[src/rtl/vend_payout.sv]
// vend_payout: dispense back-end for the coin-operated vend controller.
// Queues product/change requests and sequences the motor and 10tk hopper.

module vend_payout #(
    parameter int PULSE_W = 4,
    parameter int ACK_TO  = 16,
    parameter int DEPTH   = 4
) (
    input  logic       clk,
    input  logic       res,
    input  logic       req,
    input  logic       prod,
    input  logic [1:0] change,
    input  logic       hopper_ack,
    input  logic       hopper_empty,
    input  logic       clr_fault,
    output logic       motor,
    output logic       coin_rel,
    output logic       busy,
    output logic       fault,
    output logic [1:0] owed,
    output logic       ovf,
    output logic [7:0] paid_cnt
);

    localparam int AW = (DEPTH > 1) ? $clog2(DEPTH) : 1;
    localparam logic [7:0] PW_LAST = 8'(PULSE_W - 1);
    localparam logic [7:0] AT_LAST = 8'(ACK_TO - 1);
    localparam logic [AW:0] FULL_CNT = (AW + 1)'(DEPTH);
    localparam logic [AW:0] ONE = (AW + 1)'(1);

    typedef enum logic [2:0] {
        IDLE  = 3'd0,
        LOAD  = 3'd1,
        PROD  = 3'd2,
        COIN  = 3'd3,
        WAIT  = 3'd4,
        FAULT = 3'd5
    } state_t;

    state_t state;
    state_t state_n;
    state_t coin_go;

    logic [2:0]    mem [DEPTH];
    logic [AW-1:0] wr_ptr;
    logic [AW-1:0] rd_ptr;
    logic [AW:0]   count;
    logic [AW:0]   count_n;
    logic [2:0]    head;
    logic [1:0]    ncoins;
    logic          full;
    logic          empty;
    logic          want;
    logic          push;
    logic          pop;
    logic          bad;

    logic [7:0] cnt;
    logic [7:0] cnt_n;
    logic       ack_ok;
    logic       motor_n;
    logic       coin_rel_n;
    logic       busy_n;
    logic       fault_n;
    logic       ovf_n;
    logic [1:0] owed_n;
    logic [7:0] paid_n;

    // Request capture: an illegal change code still dispenses the product.
    assign bad    = req && (change == 2'b11);
    assign ncoins = (change == 2'b11) ? 2'b00 : change;
    assign want   = req && (prod || change == 2'b01 || change == 2'b10);
    assign full   = (count == FULL_CNT);
    assign empty  = (count == '0);
    assign push   = want && !full;
    assign pop    = (state == LOAD);
    assign head   = mem[rd_ptr];

    always_comb begin
        count_n = count;
        if (push && !pop)
            count_n = count + ONE;
        else if (pop && !push)
            count_n = count - ONE;
    end

    always_ff @(posedge clk) begin
        if (push)
            mem[wr_ptr] <= {prod, ncoins};
    end

    always_ff @(posedge clk or posedge res) begin
        if (res) begin
            wr_ptr <= '0;
            rd_ptr <= '0;
            count  <= '0;
        end else begin
            if (push)
                wr_ptr <= wr_ptr + 1'b1;
            if (pop)
                rd_ptr <= rd_ptr + 1'b1;
            count <= count_n;
        end
    end

    // Every path into COIN checks the hopper first; an empty hopper faults.
    assign coin_go = hopper_empty ? FAULT : COIN;
    assign ack_ok  = (state == WAIT) && hopper_ack;

    always_ff @(posedge clk or posedge res) begin
        if (res)
            state <= IDLE;
        else
            state <= state_n;
    end

    always_comb begin
        state_n = state;
        unique case (state)
            IDLE: begin
                if (!empty)
                    state_n = LOAD;
            end
            LOAD: begin
                if (head[2])
                    state_n = PROD;
                else if (head[1:0] != 2'b00)
                    state_n = coin_go;
                else
                    state_n = IDLE;
            end
            PROD: begin
                if (cnt == PW_LAST)
                    state_n = (owed != 2'b00) ? coin_go : IDLE;
            end
            COIN: begin
                if (cnt == PW_LAST)
                    state_n = WAIT;
            end
            WAIT: begin
                if (hopper_ack)
                    state_n = (owed == 2'd1) ? IDLE : coin_go;
                else if (cnt == AT_LAST)
                    state_n = FAULT;
            end
            FAULT: begin
                if (clr_fault)
                    state_n = coin_go;
            end
            default: state_n = IDLE;
        endcase
    end

    // Outputs are computed from the next state and registered.
    always_comb begin
        motor_n    = (state_n == PROD);
        coin_rel_n = (state_n == COIN);
        fault_n    = (state_n == FAULT);
        busy_n     = (count_n != '0) || (state_n != IDLE);
        ovf_n      = ovf || bad || (want && full);
        owed_n     = owed;
        paid_n     = paid_cnt;
        cnt_n      = 8'd0;
        if (state == LOAD)
            owed_n = head[1:0];
        if (ack_ok) begin
            owed_n = owed - 2'd1;
            paid_n = paid_cnt + 8'd1;
        end
        if (state_n == state &&
            (state == PROD || state == COIN || state == WAIT))
            cnt_n = cnt + 8'd1;
    end

    always_ff @(posedge clk or posedge res) begin
        if (res) begin
            cnt      <= 8'd0;
            motor    <= 1'b0;
            coin_rel <= 1'b0;
            busy     <= 1'b0;
            fault    <= 1'b0;
            ovf      <= 1'b0;
            owed     <= 2'd0;
            paid_cnt <= 8'd0;
        end else begin
            cnt      <= cnt_n;
            motor    <= motor_n;
            coin_rel <= coin_rel_n;
            busy     <= busy_n;
            fault    <= fault_n;
            ovf      <= ovf_n;
            owed     <= owed_n;
            paid_cnt <= paid_n;
        end
    end

endmodule

[config.mk]
export PLATFORM = ihp-sg13g2
export DESIGN_NAME = vend_payout
export DESIGN_NICKNAME = d
export VERILOG_FILES = /design/src/rtl/vend_payout.sv
export SDC_FILE = /design/constraint.sdc
export NUM_CORES = 1
export LEC_CHECK = 0
export BUFFER_PORTS_ARGS = -buffer_cell sg13g2_buf_2
export CORE_ASPECT_RATIO = 1.5
export CORE_MARGIN = 18
export CORE_UTILIZATION = 40
export CTS_BUF_LIST = sg13g2_buf_4 sg13g2_buf_8
export DETAILED_ROUTE_END_ITERATION = 6
export RECOVER_POWER = 100
export SYNTH_ARGS = -nofsm -noshare
export SYNTH_HDL_FRONTEND = slang
export SYNTH_SLANG_ARGS = --single-unit
[constraint.sdc]
create_clock -name clk -period 1.6 [get_ports clk]
set_input_delay 0.32 -clock clk [delete_from_list [all_inputs] [get_ports clk]]
set_output_delay 0.32 -clock clk [all_outputs]
set_load 0.02 [all_outputs]
==> flow_summary.json, run 1 <==
{
  "status": "finished, final reports clean",
  "setup_viol": 0,
  "synth_cell_types": 33,
  "crit_fanout": 5,
  "antenna_found_initial": 0,
  "power_frac_clock_pct": 12.2,
  "hold_violations": 0,
  "taps": 0,
  "grt_overflow": 0,
  "worstSetupPathType": "flip-flop to flip-flop",
  "ant_nets": 0,
  "fillers": 613,
  "max_freq_mhz": 718,
  "final_util_pct": 45.6,
  "dpl.hpwl_um": 4830,
  "period_share_pct": 87.0,
  "grt_usage_pct": 4.93,
  "clk_pin_slew_ns": 0.04,
  "cts-root-buf": "buf_4",
  "path_cells": "mux4_1 -> nor2_1 -> nor3_1 -> nor4_1 -> and2_1 -> nand4_1",
  "numCtsBuffers": 9,
  "drv_fanout": 0,
  "yosysMostFrequentCell": "dfrbpq_1",
  "synth.yosys.seq_area_share_pct": 53.7,
  "grt_max_degree": 9,
  "switching_power_w": 0.000942,
  "cp_data_required_time_ns": 1.70,
  "worstSetupEndpointType": "flip-flop",
  "clock_latency_ns": 0.23,
  "cp-start-kind": "flip-flop",
  "antennaDiodeCount": 0,
  "cts_hold_buf": 0,
  "vias": 1603,
  "routed_wl_um": 6110,
  "synth_commonest_cells": "dfrbpq_1, nor2_1, nand2_1, inv_1, xnor2_1",
  "peakVddDrop_mv": 6.46,
  "synthCells": 221,
  "fin_nets": 285,
  "grt_pass1_wl_um": 10300,
  "leakage_nw": 352,
  "cts_resized": 0,
  "syn_avg_cell_area_sq_um": 18.6,
  "ys_seq_elements": 45,
  "drc": 0,
  "slew_headroom_pct": 90.0,
  "syn2layout_area_growth_pct": 10.2,
  "ys.flop_type": "dfrbpq_1",
  "worst_clock_skew_ns": 0.00420,
  "layout-drive-gt1-share_pct": 6.86,
  "crit_slowest_cell": "dfrbpq_1",
  "worst_pin_slew_ns": 0.249,
  "synth.largest_area_cell": "dfrbpq_1",
  "cts.sinks": 45,
  "arrival_ns": 1.49,
  "tritoncts": "done",
  "fp-row-count": 32,
  "start_util_pct": 41.4,
  "post-cts-setup-buffers": 0,
  "synth_top_area_share_pct": 53.7,
  "seq_area_sq_um": 2200,
  "pwr-share-seq_pct": 60.7,
  "power.share.switching_pct": 25.7,
  "io_pins": 24,
  "grt_pass1_vias": 1658,
  "drv_slew": 0,
  "comb_power_share_pct": 27.0,
  "cpPeakStageDelay_ns": 0.30,
  "fin_tns_setup_ns": 0,
  "coreArea_sq_um": 9930,
  "yosys_warnings": 1,
  "vias_per_cell": 5.79,
  "hp-class": "flip-flop to flip-flop",
  "rsz0062_at_grt": "no",
  "synth.cell_area_sq_um": 4110,
  "gp_congestion": 0.491,
  "die_width_um": 119,
  "htreeDepth": 3,
  "die_h_um": 160,
  "cts_max_path_buffers": 2,
  "wire_per_inst_um": 22.1,
  "numPortBuffers": 23,
  "dieArea_sq_um": 19000,
  "drv_cap": 0,
  "p_int_w": 0.00273,
  "powerDensity_nw_per_um2": 810,
  "period_needed_ns": 1.39,
  "yosys-top-cells-area": "dfrbpq_1, xnor2_1, mux2_1",
  "multi_input_area_sq_um": 1720,
  "drt_first_pass_iters": 4,
  "drt_iter0_markers": 65
}
==> power groups by stage <==
| stage | Combinational (W) | Clock [W] | Sequential, W |
|---|---|---|---|
| after global routing | 0.00112 | 0.000511 | 0.00227 |
| after floorplan | 0.000836 | 0 | 0.00223 |
| final | 0.000992 | 0.000449 | 0.00223 |
| after global placement | 0.00101 | 0 | 0.00225 |
| after CTS | 0.00103 | 0.000468 | 0.00223 |
| after detailed placement | 0.00102 | 0 | 0.00225 |
==> cell usage in the layout (no fill, tap or decap), types with 2 or more instances in the layout <==
| master | count |
|---|---|
| nand3b_1 | 2 |
| mux4_1 | 3 |
| dfrbpq_1 | 45 |
| tiehi | 12 |
| and4_1 | 2 |
| nand2_1 | 17 |
| and3_1 | 2 |
| a21o_1 | 3 |
| nor4_1 | 3 |
| nand4_1 | 3 |
| a21oi_1 | 10 |
| inv_1 | 17 |
| nor2_1 | 21 |
| nand3_1 | 8 |
| nor2b_1 | 7 |
| nand2b_1 | 6 |
| nor3_1 | 7 |
| buf_4 | 9 |
| or2_1 | 5 |
| xnor2_1 | 14 |
| mux2_1 | 9 |
| and2_1 | 5 |
| a221oi_1 | 3 |
| xor2_1 | 8 |
| buf_2 | 8 |
| buf_1 | 31 |
| o21ai_1 | 13 |
==> layer usage <==
layer   GRT usage [%]  routed length (um)  share of wire, %  up-vias
Metal1              -                   -                 -      891
Metal4              0                 141               2.3        0
Metal5              0                   0                 0        -
Metal3           6.49                2210                36       21
Metal2           14.1                3760                61      691
==> state kept, by name, summed over array words and instances (netlist names) <==
signal and count:
owed 2, wr_ptr 2, rd_ptr 2, count 3
motor 1, coin_rel 1, paid_cnt 8, fault 1
busy 1, ovf 1, mem 12, cnt 8
state 3
==> per-stage QoR <==
step                      cell area [sq um]  total power [W]  cells  hold slack, ns  worst slack, ns
after floorplan                        4190          0.00306    232           0.262            0.391
after global placement                 4420          0.00326    265           0.270            0.203
after detailed placement               4420          0.00327    265           0.273            0.176
after CTS                              4560          0.00373    277           0.288            0.219
after global routing                   4530          0.00391    277           0.290           0.0729
final                                  4530          0.00367    277           0.281            0.207
==> final cells by class <==
class                      instances  share of cell area (%)
multi-input combinational        155                    37.9
sequential                        45                    48.7
timing repair buffer              39                    6.57
clock buffer                       9                    2.88
inverter                          14                    1.68
clock inverter                     3                   0.361
tie                               12                    1.92
==> worst paths after layout <==
kind                              from           to  slack, ns  cells after the start
min reg2reg                paid_cnt[7]  paid_cnt[7]       0.28                      1
min                        paid_cnt[7]  paid_cnt[7]       0.28                      1
min in group asynchronous          res     count[1]       0.43                      2
max reg2reg                  rd_ptr[0]         busy       0.21                      6
max                          rd_ptr[0]         busy       0.21                      6
max in group asynchronous          res     count[0]       0.85                      3
==> worst max-delay path: cells and delay by family, from the launching register on <==
family        cells  cell delay (ns)
mux               1             0.29
flops             1             0.30
simple gates      5             0.67
==> logic make-up after synthesis <==
family | Yosys count | synth area share (%)
and+or+nand+nor | 92 | 20.4
muxes | 12 | 6.76
xor gates and xnor gates | 22 | 7.77
buffers and inverters | 20 | 4.20
AOI/OAI and AO/OA | 29 | 7.07
DFF | 45 | 53.7
other | 1 | 0.177
Power figures use the tool's default switching activity.
==> inputs of run 2 (changes only) <==
--- a/config.mk
+++ b/config.mk
@@ -8,9 +8,10 @@
 export BUFFER_PORTS_ARGS = -buffer_cell sg13g2_buf_2
 export CORE_ASPECT_RATIO = 1.5
 export CORE_MARGIN = 18
-export CORE_UTILIZATION = 40
+export CORE_UTILIZATION = 50
 export CTS_BUF_LIST = sg13g2_buf_4 sg13g2_buf_8
 export DETAILED_ROUTE_END_ITERATION = 6
+export PLACE_DENSITY = 0.71
 export RECOVER_POWER = 100
 export SYNTH_ARGS = -nofsm -noshare
 export SYNTH_HDL_FRONTEND = slang
==> flow_summary.json, run 2 (synthesis gave the netlist of run 1 again) <==
{
  "status": "finished, final reports clean",
  "post-cts-setup-buffers": 0,
  "peakVddDrop_mv": 25.6,
  "antenna_found_initial": 0,
  "grt_max_degree": 9,
  "ant_nets": 0,
  "drt_iter0_markers": 108,
  "gp_congestion": 0.503,
  "r2r_cells": 6,
  "hold_violations": 0,
  "path_cells": "mux4_1 -> nor2_1 -> nor3_1 -> nor4_1 -> and2_1 -> nand4_1",
  "antennaDiodeCount": 0,
  "holdWs_ns": 0.279,
  "fin_ws_ns": 0.213,
  "dieArea_sq_um": 16200,
  "grt_usage_pct": 5.51,
  "worstSetupEndpointType": "flip-flop",
  "reg.largest.list": "mem (12), cnt (8), paid_cnt (8)",
  "dr_wl_metal3_um": 2200,
  "worst_r2r_endpoint": "busy",
  "drv_slew": 0,
  "vias_per_cell": 5.81,
  "numPortBuffers": 23,
  "io_pins": 24,
  "wire_per_inst_um": 21.8,
  "mostFrequentLayoutCell": "dfrbpq_1",
  "drt-metal2-wl_um": 3740,
  "clk_pin_slew_ns": 0.04,
  "drc": 0,
  "grt_pass1_wl_um": 9690,
  "largest_register": "mem",
  "cp-start-kind": "flip-flop",
  "rsz0062_at_grt": "no",
  "start_util_pct": 51.0,
  "startpoint": "rd_ptr[0]",
  "taps": 0,
  "fp-row-count": 29,
  "cts_max_path_buffers": 2,
  "p_int_w": 0.00272,
  "drv_fanout": 0,
  "hp-class": "flip-flop to flip-flop",
  "fin_nets": 283,
  "switching_power_w": 0.000938,
  "worstSetupPathType": "flip-flop to flip-flop",
  "dpl.hpwl_um": 4670,
  "drt_first_pass_iters": 4,
  "hold_depth": 1,
  "cp_data_required_time_ns": 1.70,
  "routed_wl_um": 5990,
  "layout-drive-gt1-share_pct": 7.27,
  "power_frac_clock_pct": 12.2,
  "comb_power_share_pct": 26.5,
  "largest_reg_flops": 12,
  "numCtsBuffers": 9,
  "final_cell_mix": "dfrbpq_1, buf_1, nor2_1, nand2_1, inv_1",
  "htreeDepth": 3,
  "fillers": 438,
  "period_needed_ns": 1.39,
  "worst_clock_skew_ns": 0.00639,
  "dr_wl_metal4_um": 47,
  "reg2reg_from": "rd_ptr[0]",
  "clock_latency_ns": 0.23,
  "r2r_setup_slack_ns": 0.21,
  "grt_pass1_vias": 1589,
  "cts_hold_buf": 0,
  "min_delay_worst_endpoint": "paid_cnt[7]",
  "cpPeakStageDelay_ns": 0.30,
  "max_freq_mhz": 721,
  "period_share_pct": 86.7,
  "coreArea_sq_um": 8050,
  "worst_pin_slew_ns": 0.240,
  "powerDensity_nw_per_um2": 810,
  "die_h_um": 147,
  "drv_cap": 0,
  "grt_overflow": 0,
  "power.share.switching_pct": 25.6,
  "crit_slowest_cell": "dfrbpq_1",
  "cts_resized": 0,
  "worstHoldStart": "paid_cnt[7]",
  "leakage_nw": 241,
  "fin_tns_setup_ns": 0,
  "crit_fanout": 5,
  "pre_cts_ws_ns": 0.212,
  "die_width_um": 110,
  "vias": 1598,
  "cts.sinks": 45,
  "pwr-share-seq_pct": 61.3,
  "setup_viol": 0,
  "syn2layout_area_growth_pct": 9.89,
  "tritoncts": "done",
  "cts-root-buf": "buf_4",
  "slew_headroom_pct": 90.4,
  "arrival_ns": 1.48
}
-- run 2: cell count changes in the layout (fill, tap and decap cells not counted), sizes merged --
cell	previous run	this run
buf	48	46
-- run 2: area by class of cell --
type	instances	area [sq um]	area share, %
Sequential cell	45	2200	48.8
Multi-Input combinational cell	155	1720	38.0
Timing Repair Buffer	37	283	6.27
Clock buffer	9	131	2.89
Tie cell	12	87.1	1.93
Inverter	14	76.2	1.69
Clock inverter	3	16.3	0.362
-- run 2: how the worst max path moves through the flow --
stage / cells after the start / end
2_1_floorplan: 6 / mem[0][0]
3_3_place_gp: 9 / count[2]
3_5_place_dp: 9 / count[2]
4_1_cts: 6 / busy
5_1_grt: 6 / busy
6_report: 6 / busy
-- run 2: critical path: cells and delay by family (launching register included) --
| kind | cells | cell delay (ns) |
|---|---|---|
| mux | 1 | 0.29 |
| flops | 1 | 0.30 |
| simple gates | 5 | 0.66 |
-- run 2: power groups by stage --
stage / sequential, W / clock (W) / combinational, W
after detailed placement: 0.00227 / 0 / 0.000992
after floorplan: 0.00223 / 0 / 0.000836
final: 0.00224 / 0.000446 / 0.000971
after CTS: 0.00225 / 0.000465 / 0.000997
after global placement: 0.00226 / 0 / 0.000985
after global routing: 0.00228 / 0.000501 / 0.00109
-- run 2: metrics by stage --
stage | total power (W) | cells | instance area, sq um | util (%)
final | 0.00366 | 275 | 4510 | 56.1
after global routing | 0.00387 | 275 | 4510 | 56.1
after CTS | 0.00371 | 275 | 4550 | 56.5
after detailed placement | 0.00326 | 263 | 4400 | 54.7
after global placement | 0.00324 | 263 | 4400 | 54.7
after floorplan | 0.00306 | 232 | 4190 | -
-- run 2: routing by layer --
metal	GRT usage (%)	part of all wire, %	vias up
Metal5	0	0	-
Metal4	0	0.79	0
Metal3	7.17	37	17
Metal2	16.2	62	695
Metal1	-	-	886
